[src/rtl/rival_pkg.sv]
// Shared types, constants and helpers for the rival-car fleet.
package rival_pkg;

   typedef enum logic [1:0] {
      RUN   = 2'd0,
      CRASH = 2'd1
   } state_e;

   localparam logic [15:0] LFSR_SEED = 16'hACE1;
   // Right-shift Fibonacci form of taps 16,14,13,11: feedback from bits 0,2,3,5.
   localparam logic [15:0] LFSR_TAPS = 16'h002D;

   function automatic logic [15:0] lfsr_next(input logic [15:0] lfsr);
      return {^(lfsr & LFSR_TAPS), lfsr[15:1]};
   endfunction

   function automatic logic overlap(
      input logic [31:0] rx,
      input logic [31:0] ry,
      input logic [31:0] px,
      input logic [31:0] py,
      input logic [31:0] w,
      input logic [31:0] h
   );
      return (rx < px + w) && (px < rx + w) && (ry < py + h) && (py < ry + h);
   endfunction

endpackage

[src/rtl/rival_slot.sv]
// One rival car: holds active/x/y, moves down on each run tick, flags
// when it leaves the screen and when it overlaps the player box.
module rival_slot
   import rival_pkg::*;
#(
   parameter int X_W      = 10,
   parameter int Y_W      = 10,
   parameter int CAR_W    = 32,
   parameter int CAR_H    = 64,
   parameter int SCREEN_H = 480
) (
   input  logic           i_clk,
   input  logic           i_rst,
   input  logic           i_move,
   input  logic           i_freeze,
   input  logic           i_spawn,
   input  logic [X_W-1:0] i_spawn_x,
   input  logic [3:0]     i_speed,
   input  logic [X_W-1:0] i_px,
   input  logic [Y_W-1:0] i_py,
   output logic           o_active,
   output logic [X_W-1:0] o_x,
   output logic [Y_W-1:0] o_y,
   output logic           o_exit,
   output logic           o_overlap
);

   logic           r_active;
   logic [X_W-1:0] r_x;
   logic [Y_W-1:0] r_y;

   logic [Y_W:0]   w_y_sum;
   logic           w_off_screen;

   assign w_y_sum      = {1'b0, r_y} + (Y_W+1)'(i_speed);
   assign w_off_screen = (w_y_sum >= (Y_W+1)'(SCREEN_H));

   assign o_exit    = r_active & i_move & ~i_freeze & w_off_screen;
   assign o_overlap = r_active & overlap(32'(r_x), 32'(r_y), 32'(i_px), 32'(i_py),
                                         32'(CAR_W), 32'(CAR_H));

   assign o_active = r_active;
   assign o_x      = r_x;
   assign o_y      = r_y;

   // A spawn wins over the exit of the same tick so a freed slot refills at once.
   always_ff @(posedge i_clk) begin
      if (i_rst) begin
         r_active <= 1'b0;
         r_x      <= '0;
         r_y      <= '0;
      end else if (!i_freeze) begin
         if (i_spawn) begin
            r_active <= 1'b1;
            r_x      <= i_spawn_x;
            r_y      <= '0;
         end else if (i_move && r_active) begin
            if (w_off_screen) begin
               r_active <= 1'b0;
               r_x      <= '0;
               r_y      <= '0;
            end else begin
               r_y <= w_y_sum[Y_W-1:0];
            end
         end
      end
   end

endmodule

[src/rtl/rival_fleet.sv]
// Rival-car fleet: game FSM, spawn LFSR and timer, free-slot picker,
// score and speed level around N_RIVALS generated rival_slot instances.
//
//   state | meaning
//   RUN   | rivals move/spawn/score on tick; any overlap moves to CRASH
//   CRASH | everything frozen, ticks ignored; left only through BTNC
module rival_fleet
   import rival_pkg::*;
#(
   parameter int N_RIVALS   = 4,
   parameter int N_LANES    = 4,
   parameter int X_W        = 10,
   parameter int Y_W        = 10,
   parameter int CAR_W      = 32,
   parameter int CAR_H      = 64,
   parameter int SCREEN_H   = 480,
   parameter int LANE_X0    = 160,
   parameter int LANE_PITCH = 80,
   parameter int SPAWN_GAP  = 90,
   parameter int LEVEL_PTS  = 8,
   parameter int SPEED_MAX  = 8
) (
   input  logic                    clk,
   input  logic                    BTNC,
   input  logic                    tick,
   input  logic [X_W-1:0]          car_x,
   input  logic [Y_W-1:0]          car_y,
   output logic [N_RIVALS*X_W-1:0] rival_x,
   output logic [N_RIVALS*Y_W-1:0] rival_y,
   output logic [N_RIVALS-1:0]     rival_active,
   output logic                    collision,
   output logic [1:0]              game_state,
   output logic [15:0]             score,
   output logic [3:0]              speed
);

   localparam int LANE_BITS = $clog2(N_LANES);
   localparam int CNT_W     = $clog2(SPAWN_GAP + 1);

   state_e               r_state;
   state_e               w_state_next;
   logic [15:0]          r_lfsr;
   logic [CNT_W-1:0]     r_spawn_cnt;
   logic [CNT_W-1:0]     w_spawn_cnt_next;
   logic [15:0]          r_score;
   logic [15:0]          w_score_next;
   logic [3:0]           r_speed;
   logic [3:0]           w_speed_next;

   logic [N_RIVALS-1:0]  w_active;
   logic [N_RIVALS-1:0]  w_exit;
   logic [N_RIVALS-1:0]  w_overlap;
   logic [N_RIVALS-1:0]  w_free;
   logic [N_RIVALS-1:0]  w_spawn_vec;
   logic                 w_taken;
   logic                 w_any_overlap;
   logic                 w_run_tick;
   logic                 w_freeze;
   logic                 w_spawn_now;
   logic [3:0]           w_exit_cnt;
   logic [16:0]          w_score_sum;
   logic [16:0]          w_level;
   logic [LANE_BITS-1:0] w_lane;
   logic [X_W-1:0]       w_spawn_x;

   // ---------------- game FSM ----------------
   always_ff @(posedge clk) begin
      if (BTNC) begin
         r_state <= RUN;
      end else begin
         r_state <= w_state_next;
      end
   end

   // An overlap in the same cycle as a tick suppresses that tick entirely.
   always_comb begin
      w_state_next = r_state;
      w_run_tick   = 1'b0;
      w_freeze     = 1'b0;
      case (r_state)
         RUN: begin
            if (w_any_overlap) begin
               w_state_next = CRASH;
            end else begin
               w_run_tick = tick;
            end
         end
         CRASH: begin
            w_freeze = 1'b1;
         end
         default: begin
            w_state_next = RUN;
         end
      endcase
   end

   // ---------------- spawn timer and free-slot picker ----------------
   always_comb begin
      w_spawn_cnt_next = r_spawn_cnt;
      w_spawn_now      = 1'b0;
      if (w_run_tick) begin
         if (r_spawn_cnt <= CNT_W'(1)) begin
            w_spawn_cnt_next = CNT_W'(SPAWN_GAP);
            w_spawn_now      = 1'b1;
         end else begin
            w_spawn_cnt_next = r_spawn_cnt - CNT_W'(1);
         end
      end
   end

   assign w_free = ~w_active | w_exit;

   always_comb begin
      w_spawn_vec = '0;
      w_taken     = 1'b0;
      for (int i = 0; i < N_RIVALS; i++) begin
         if (w_free[i] && !w_taken) begin
            w_spawn_vec[i] = w_spawn_now;
            w_taken        = 1'b1;
         end
      end
   end

   assign w_lane    = r_lfsr[LANE_BITS-1:0];
   assign w_spawn_x = X_W'(LANE_X0) + X_W'(LANE_PITCH) * X_W'(w_lane);

   // ---------------- score and speed ----------------
   always_comb begin
      w_exit_cnt = '0;
      for (int i = 0; i < N_RIVALS; i++) begin
         w_exit_cnt = w_exit_cnt + 4'(w_exit[i]);
      end
   end

   assign w_score_sum  = 17'(r_score) + 17'(w_exit_cnt);
   assign w_score_next = w_score_sum[16] ? 16'hFFFF : w_score_sum[15:0];
   assign w_level      = 17'(1) + 17'(w_score_next / 16'(LEVEL_PTS));
   assign w_speed_next = (w_level > 17'(SPEED_MAX)) ? 4'(SPEED_MAX) : w_level[3:0];

   always_ff @(posedge clk) begin
      if (BTNC) begin
         r_lfsr      <= LFSR_SEED;
         r_spawn_cnt <= CNT_W'(SPAWN_GAP);
         r_score     <= '0;
         r_speed     <= 4'd1;
      end else begin
         r_lfsr <= lfsr_next(r_lfsr);
         if (w_run_tick) begin
            r_spawn_cnt <= w_spawn_cnt_next;
            r_score     <= w_score_next;
            if (w_exit_cnt != 4'd0) begin
               r_speed <= w_speed_next;
            end
         end
      end
   end

   // ---------------- rival slots ----------------
   for (genvar g = 0; g < N_RIVALS; g++) begin : g_slot
      rival_slot #(
         .X_W      (X_W),
         .Y_W      (Y_W),
         .CAR_W    (CAR_W),
         .CAR_H    (CAR_H),
         .SCREEN_H (SCREEN_H)
      ) u_slot (
         .i_clk     (clk),
         .i_rst     (BTNC),
         .i_move    (w_run_tick),
         .i_freeze  (w_freeze),
         .i_spawn   (w_spawn_vec[g]),
         .i_spawn_x (w_spawn_x),
         .i_speed   (r_speed),
         .i_px      (car_x),
         .i_py      (car_y),
         .o_active  (w_active[g]),
         .o_x       (rival_x[g*X_W +: X_W]),
         .o_y       (rival_y[g*Y_W +: Y_W]),
         .o_exit    (w_exit[g]),
         .o_overlap (w_overlap[g])
      );
   end

   assign w_any_overlap = |w_overlap;

   assign rival_active = w_active;
   assign collision    = (r_state == CRASH);
   assign game_state   = r_state;
   assign score        = r_score;
   assign speed        = r_speed;

endmodule

[config.mk]
export PLATFORM = asap7
export DESIGN_NAME = rival_fleet
export DESIGN_NICKNAME = d
export VERILOG_FILES = /design/src/rtl/rival_pkg.sv /design/src/rtl/rival_slot.sv /design/src/rtl/rival_fleet.sv
export SDC_FILE = /design/constraint.sdc
export NUM_CORES = 1
export LEC_CHECK = 0
export BUFFER_PORTS_ARGS = -buffer_cell BUFx3_ASAP7_75t_R
export CAP_MARGIN = 20
export CORE_MARGIN = 1.5
export CORE_UTILIZATION = 45
export CORNER = TC
export DETAILED_ROUTE_END_ITERATION = 16
export GPL_ROUTABILITY_DRIVEN = 0
export PLACE_DENSITY_LB_ADDON = 0.3
export SLEW_MARGIN = 30
export SYNTH_ARGS = -nofsm -noshare
export SYNTH_HDL_FRONTEND = slang
export SYNTH_SLANG_ARGS = --single-unit
[constraint.sdc]
# times in ps, capacitances in fF
create_clock -name clk -period 1311 [get_ports clk]
set_input_delay 131.1 -clock clk [delete_from_list [all_inputs] [get_ports clk]]
set_output_delay 131.1 -clock clk [all_outputs]
set_load 0.5 [all_outputs]
==> results.yml, run 1 <==
run_status:
  outcome: "finished, final reports clean"
timing:
  period_share: 0.823
  worst_pin_slew_ps: 206
  setup-violations-final: 0
  timing_hold_violations_final: 0
  finalMaxSlewViolations: 0
  setup_tns_ps: 0
  grt_setup_unrepaired: "false"
  minimum_clock_period_ps: 1079
  worst_clock_skew_ps: 7.46
  slew-limit-headroom: 0.355
  timing.fmax_mhz: 927
setup_path:
  reg2reg_from: "g_slot[2].u_slot.o_y[1]"
  critical_path_start_type: "input pin"
  crit_chain: "BUFx3, OR4x2, MAJx2, MAJx2, OA21x2, OR4x1, OA211x2, AO31x2, OR4x1, BUFx3, INVx1, AND3x1, INVx1, FAx1, AND2x2, FAx1, OR4x1, INVx1, AOI211x1, OR3x1, AND2x2, AO221x1, INVx1"
  criticalPathCategory: "in -> reg"
  worstPathRequired_ps: 1365
  timing.critical_path.slowest_cell_delay_ps: 110
  setup.reg_to_reg.worst_slack_ps: 239
  critical_path.slowest_cell: "FAx1_ASAP7_75t_R"
  critPathMostFrequentCell: "INVx1_ASAP7_75t_R"
  timing.critical_path.arrival_ps: 1134
  largest_fanout_on_the_critical_path: 30
  r2r-end: "score[0]"
  number_of_cell_instances_on_the_worst_register_to_register_path: 22
  critical_path.endpoint_type: "register"
floorplan:
  design.portCount: 130
  die_y_um: 19.3
  num_rows: 59
  core_area_sq_um: 259
  dieArea_sq_um: 373
  die_w_um: 19.3
  initial_core_util: 0.462
logic_synthesis:
  async_flop_share: 0
  synth_seq_area_share: 0.253
  yosysWarnings: 1
  postSynth.topFlopCell: "DFFHQNx1_ASAP7_75t_R"
  number_of_synthesized_register_bits: 104
  syn_avg_cell_area_sq_um: 0.120
  synth_cell_type_count: 48
  syn_inst: 997
  synthesis.area_sq_um: 120
power_and_ir_drop:
  total_chip_power_uw: 186
  power-per-cell-area_nw_per_um2: 1450
  power_leakage_nw: 124
  vdd_ir_drop_max_mv: 0.649
layout:
  diodes: 0
  finalNetCount: 1074
  layout_common_cells: "INVx1_ASAP7_75t_R (124), BUFx3_ASAP7_75t_R (105), DFFHQNx1_ASAP7_75t_R (104)"
  ratio_of_cells_with_drive_above_1_in_the_final_layout: 0.373
  leading_cell_type_in_the_layout_fill_and_taps_excluded: "INVx1_ASAP7_75t_R"
  final.fill_count: 1420
  layoutNonFillerInstCount: 1159
  area_growth_syn_to_layout_pct: 7.16
clock_tree:
  cts.path.max_buffers: 2
  tritoncts: "done"
  clk_latency_ps: 70
  post-cts-setup-buffer-count: 0
  clkSlewWorstSetupHoldPaths_ps: 29
  clockRootBuffer: "BUFx4_ASAP7_75t_R"
  tritoncts_num_sinks: 104
  cts_made_buffers: 9
  cts_hold_buf: 0
  htreeDepth: 3
  cts_resized: 0
run:
  maxCapViolations: 0
global_route:
  grt_first_pass_wirelength_um: 4220
  first_global_vias: 8036
  globalRouteOverflowTotal: 0
  groute.usage.overall: 0.0867
  grt_max_degree: 42
routing:
  wl_per_cell_um: 2.35
  drtAntennaViolNets: 0
  drt_first_pass_iters: 4
  viasPerCell: 7.82
  number_of_vias_after_detailed_routing: 9067
  post-route-drc-count: 0
  postRouteWirelength_um: 2720
  dr.first_iter.drc_count: 246
hold_path:
  hold_path.class: "reg -> reg"
  timing.hold.worst.start: "r_lfsr[6]"
  whs_path_depth: 1
  hold-path-endpoint: "r_lfsr[5]"
placement:
  dpl.cell_count: 1143
  post-dp-hpwl_um: 2110
  portBuffers: 104
cell type report:
type	count	area, sq um	share of cell area
multi-input cells	663	76.0	0.593
flip-flops and latches	104	30.3	0.236
repair buffers	107	9.48	0.0739
inverters	126	5.54	0.0432
well taps	118	3.44	0.0268
clock buffers	15	2.07	0.0161
tie cells	25	1.09	0.00852
clock inverters	1	0.321	0.00250
synthesized netlist by cell type (10+ instances only):
master,number,area [sq um]
INVx1_ASAP7_75t_R,124,5.42
DFFHQNx1_ASAP7_75t_R,104,30.3
BUFx2_ASAP7_75t_R,96,7.00
AO21x1_ASAP7_75t_R,68,5.95
OR3x1_ASAP7_75t_R,57,4.99
OA21x2_ASAP7_75t_R,54,5.51
NOR2x1_ASAP7_75t_R,43,3.76
OR2x2_ASAP7_75t_R,42,3.67
AND2x2_ASAP7_75t_R,39,3.41
NAND2x1_ASAP7_75t_R,37,3.24
XNOR2x2_ASAP7_75t_R,32,5.13
OAI22x1_ASAP7_75t_R,26,3.79
AND3x1_ASAP7_75t_R,23,2.01
OA211x2_ASAP7_75t_R,20,2.33
OR4x1_ASAP7_75t_R,20,2.04
MAJx2_ASAP7_75t_R,19,2.49
AO221x1_ASAP7_75t_R,15,2.19
AO22x1_ASAP7_75t_R,15,1.97
AOI21x1_ASAP7_75t_R,15,1.75
FAx1_ASAP7_75t_R,15,3.06
OAI21x1_ASAP7_75t_R,15,1.75
OA22x2_ASAP7_75t_R,13,1.90
XOR2x2_ASAP7_75t_R,13,2.08
AOI211x1_ASAP7_75t_R,10,1.75
OA222x2_ASAP7_75t_R,10,1.75
sequential cells by signal (all words and copies together) (netlist names):
signal                  flops
r_spawn_cnt                 7
game_state                  1
g_slot.u_slot.o_active      4
speed                       4
g_slot.u_slot.o_x          20
g_slot.u_slot.o_y          36
r_lfsr                     16
score                      16
metrics by stage:
step / area (sq um) / worst slack [ps] / hold slack [ps] / utilization
after global routing: 128 / 199 / 44.9 / 0.496
after detailed placement: 126 / 163 / 46.4 / 0.486
final: 128 / 232 / 43.2 / 0.496
after global placement: 126 / 187 / 46.0 / 0.485
after CTS: 128 / 242 / 42.9 / 0.496
after floorplan: 121 / 285 / 45.7 / -
report_power, final:
part,internal (mW),total [mW],leakage [nW],switching [mW]
logic,0.0124,0.0272,98.4,0.0147
clock network,0.0304,0.0622,2.89,0.0318
registers,0.0951,0.0970,22.9,0.00190
critical path, delay by kind of cell:
kind | cells | cell delay, ps
and+or+nand+nor | 8 | 393
buffers and inverters | 6 | 148
AOI/OAI and AO/OA | 5 | 225
adders and majority gates | 4 | 223
cell families (layout without fill, tap and decap cells):
| group | count (synthesis) | count (layout) | synth area share |
|---|---|---|---|
| adders and majority gates | 34 | 34 | 0.0464 |
| and+or+nand+nor | 288 | 288 | 0.223 |
| xor gates and xnor gates | 48 | 48 | 0.0647 |
| buffers and inverters | 229 | 249 | 0.111 |
| AOI/OAI and AO/OA | 293 | 293 | 0.301 |
| DFF | 104 | 104 | 0.253 |
| other | 1 | 25 | 0.000365 |
per-layer routing:
metal / vias up / routed length (um) / GRT usage
M1: 3451 / - / -
M2: 4936 / 1110 / 0.222
M3: 590 / 1270 / 0.163
M4: 90 / 265 / 0.0203
M5: 0 / 77 / 0.0177
M6: 0 / 0 / 0
M7: - / 0 / 0
worst max path at each step:
stage	start	endpoint	slack, ps
floorplan	car_x[1]	speed[0]	285
global placement	car_x[1]	score[6]	187
detailed placement	car_x[1]	score[6]	163
CTS	car_x[1]	score[0]	242
global route	car_x[6]	score[0]	199
finish	car_x[1]	score[0]	232
Power figures use the tool's default switching activity.
==> run 2: changes to the inputs <==
--- a/config.mk
+++ b/config.mk
@@ -5,6 +5,7 @@
 export SDC_FILE = /design/constraint.sdc
 export NUM_CORES = 1
 export LEC_CHECK = 0
+export ABC_AREA = 1
 export BUFFER_PORTS_ARGS = -buffer_cell BUFx3_ASAP7_75t_R
 export CAP_MARGIN = 20
 export CORE_MARGIN = 1.5
==> constraint.sdc (replaced) <==
# times in ps, capacitances in fF
create_clock -name clk -period 1061 [get_ports clk]
set_input_delay 106.1 -clock clk [delete_from_list [all_inputs] [get_ports clk]]
set_output_delay 106.1 -clock clk [all_outputs]
set_load 0.5 [all_outputs]
==> results.yml, run 2 <==
setup_path:
  cp_top_family: "simple AND/OR/NAND/NOR gates"
  r2r-end: "speed[2]"
  setup.reg_to_reg.worst_slack_ps: 119
  timing.critical_path.arrival_ps: 999
  critPathMostFrequentCell: "AOI21x1_ASAP7_75t_R"
  largest_fanout_on_the_critical_path: 19
  timing.critical_path.slowest_cell_delay_ps: 125
  critPathBufInv: 3
  critical_path.slowest_cell: "FAx1_ASAP7_75t_R"
  critical_path_start_type: "register"
  critical_path.endpoint_type: "register"
  worstPathRequired_ps: 1118
  crit_chain: "NOR3x1, INVx1, NAND2x1, XOR2x2, NAND2x1, AOI21x1, NOR3x1, AOI21x1, NAND3x1, NOR2x2, INVx3, OR3x1, FAx1, INVx1, NOR3x2, FAx1, NOR2x1, AOI21x1, NOR3x2, NAND2x2, OAI21x1, XOR2x2, NAND3x1, AOI21x1"
  criticalPathCategory: "reg -> reg"
  reg2reg_from: "g_slot[3].u_slot.o_y[7]"
  number_of_cell_instances_on_the_worst_register_to_register_path: 24
  setup.worst_path.start: "g_slot[3].u_slot.o_y[7]"
clock_tree:
  clk_latency_ps: 72
  clkSlewWorstSetupHoldPaths_ps: 39
  htreeDepth: 3
  cts.path.max_buffers: 2
  tritoncts: "done"
  post-cts-setup-buffer-count: 0
  cts_resized: 0
  tritoncts_num_sinks: 104
  cts_made_buffers: 9
  clockRootBuffer: "BUFx4_ASAP7_75t_R"
  cts_hold_buf: 0
routing:
  post-route-drc-count: 0
  postRouteWirelength_um: 2930
  drt_first_pass_iters: 4
  wl_per_cell_um: 2.21
  viasPerCell: 7.21
  dr.first_iter.drc_count: 144
  number_of_vias_after_detailed_routing: 9575
  drtAntennaViolNets: 0
logic_synthesis:
  yosysWarnings: 1
  synthesis.area_sq_um: 130
  postSynth.topFlopCell: "DFFHQNx1_ASAP7_75t_R"
  synth_top_cells_by_count: "INVx1_ASAP7_75t_R (162), NOR2x1_ASAP7_75t_R (147), NAND2x1_ASAP7_75t_R (117)"
  synth.most_common_cell: "INVx1_ASAP7_75t_R"
  synth.area.top_cells: "DFFHQNx1_ASAP7_75t_R (23%), NOR2x1_ASAP7_75t_R (9.9%), NAND2x1_ASAP7_75t_R (7.9%), OAI21x1_ASAP7_75t_R (6.0%), INVx1_ASAP7_75t_R (5.5%)"
  syn_avg_cell_area_sq_um: 0.115
  number_of_synthesized_register_bits: 104
  syn_inst: 1128
  async_flop_share: 0
  synth_seq_area_share: 0.234
  post-synth-top-area-cell: "DFFHQNx1_ASAP7_75t_R"
  synth_cell_type_count: 45
  yosys.area.top_type_share: 0.234
global_route:
  first_global_vias: 8655
  groute.usage.overall: 0.0876
  globalRouteOverflowTotal: 0
  grt_first_pass_wirelength_um: 4560
  grt_max_degree: 57
run:
  maxCapViolations: 0
placement:
  portBuffers: 104
  post-dp-hpwl_um: 2410
timing:
  minimum_clock_period_ps: 942
  period_share: 0.888
  finalMaxSlewViolations: 0
  worst_pin_slew_ps: 132
  slew-limit-headroom: 0.589
  worst_clock_skew_ps: 7.01
  timing.fmax_mhz: 1060
  grt_setup_unrepaired: "false"
  setup-violations-final: 0
  setup_tns_ps: 0
  timing_hold_violations_final: 0
power_and_ir_drop:
  power_frac_seq: 0.496
  power_leakage_nw: 131
  sw_frac_of_total: 0.319
  internal_power_uw: 164
  p_switching_uw: 77.0
  vdd_ir_drop_max_mv: 0.763
  power-per-cell-area_nw_per_um2: 1700
  combinational_cell_fraction_of_total_power: 0.173
  total_chip_power_uw: 241
  pwr-share-clk: 0.330
layout:
  finalNetCount: 1237
  largest_register_ffs: 36
  leading_cell_type_in_the_layout_fill_and_taps_excluded: "INVx1_ASAP7_75t_R"
  layout_common_cells: "INVx1_ASAP7_75t_R (161), NOR2x1_ASAP7_75t_R (147), NAND2x1_ASAP7_75t_R (117)"
  area_growth_syn_to_layout_pct: 9.04
  diodes: 0
  ratio_of_cells_with_drive_above_1_in_the_final_layout: 0.276
floorplan:
  dieArea_sq_um: 399
  num_rows: 62
  core_area_sq_um: 284
  design.portCount: 130
  initial_core_util: 0.457
  die_y_um: 20.0
  die_w_um: 20.0
hold_path:
  hold-path-endpoint: "r_lfsr[7]"
  hold_path.class: "reg -> reg"
  timing.hold.worst.start: "r_lfsr[8]"
  whs_path_depth: 1
run_status:
  outcome: "finished, final reports clean"
run 2: metal layers:
| metal | share of wire | wire length [um] | track usage | up-vias |
|---|---|---|---|---|
| M3 | 0.49 | 1450 | 0.179 | 548 |
| M6 | 0 | 0 | 0 | 0 |
| M4 | 0.086 | 252 | 0.0223 | 104 |
| M1 | - | - | - | 3706 |
| M7 | 0 | 0 | 0 | - |
| M5 | 0.030 | 89 | 0.0209 | 0 |
| M2 | 0.39 | 1140 | 0.201 | 5217 |
run 2: how the worst max path moves through the flow:
stage | to | depth (start not counted)
floorplan | speed[2] | 28
global placement | speed[2] | 27
detailed placement | speed[2] | 27
CTS | speed[2] | 26
global route | speed[2] | 26
finish | speed[2] | 24
run 2: final cells by class:
class / instances / area, sq um
inverter: 173 / 7.81
tie: 25 / 1.09
fill: 1545 / 142
tap: 124 / 3.62
multi-input combinational: 779 / 85.9
clock inverter: 6 / 1.63
timing repair buffer: 107 / 9.71
sequential: 104 / 30.3
clock buffer: 10 / 1.36
run 2: logic make-up (layout without fill, tap and decap cells):
| family | Yosys count | after routing | synth area share |
|---|---|---|---|
| adder cells (fa/ha/maj) | 19 | 19 | 0.0278 |
| AO/OA/AOI/OAI | 285 | 285 | 0.248 |
| other | 1 | 25 | 0.000337 |
| AND/OR/NAND/NOR | 426 | 426 | 0.326 |
| buffers and inverters | 244 | 296 | 0.104 |
| flip-flops | 104 | 104 | 0.234 |
| XOR/XNOR | 49 | 49 | 0.0606 |
run 2: power by group through the flow:
stage          clock network (mW)  registers [mW]  logic (mW)
2_1_floorplan                   0           0.124      0.0371
3_3_place_gp                    0           0.125      0.0409
3_5_place_dp                    0           0.125      0.0411
4_1_cts                    0.0798           0.120      0.0413
5_1_grt                    0.0836           0.120      0.0439
6_report                   0.0796           0.120      0.0417
run 2: worst reg2reg max path, stage by stage (launching register included):
cell	delay, ps
DFFHQNx1_ASAP7_75t_R	88
NOR3x1_ASAP7_75t_R	50
INVx1_ASAP7_75t_R	22
NAND2x1_ASAP7_75t_R	16
XOR2x2_ASAP7_75t_R	36
NAND2x1_ASAP7_75t_R	10
AOI21x1_ASAP7_75t_R	18
NOR3x1_ASAP7_75t_R	21
AOI21x1_ASAP7_75t_R	17
NAND3x1_ASAP7_75t_R	25
NOR2x2_ASAP7_75t_R	21
INVx3_ASAP7_75t_R	25
OR3x1_ASAP7_75t_R	51
FAx1_ASAP7_75t_R	126
INVx1_ASAP7_75t_R	55
NOR3x2_ASAP7_75t_R	34
FAx1_ASAP7_75t_R	65
NOR2x1_ASAP7_75t_R	32
AOI21x1_ASAP7_75t_R	51
NOR3x2_ASAP7_75t_R	41
NAND2x2_ASAP7_75t_R	35
OAI21x1_ASAP7_75t_R	28
XOR2x2_ASAP7_75t_R	40
NAND3x1_ASAP7_75t_R	11
AOI21x1_ASAP7_75t_R	13
run 2: stage by stage:
stage	setup slack (ps)	util	hold slack, ps	instances	instance area [sq um]
CTS	122	0.496	44.3	1326	141
global placement	80.6	0.486	46.1	1310	138
detailed placement	62.3	0.486	46.0	1310	138
floorplan	111	-	45.7	1152	131
global route	74.7	0.498	45.8	1328	141
finish	119	0.498	44.3	1328	141
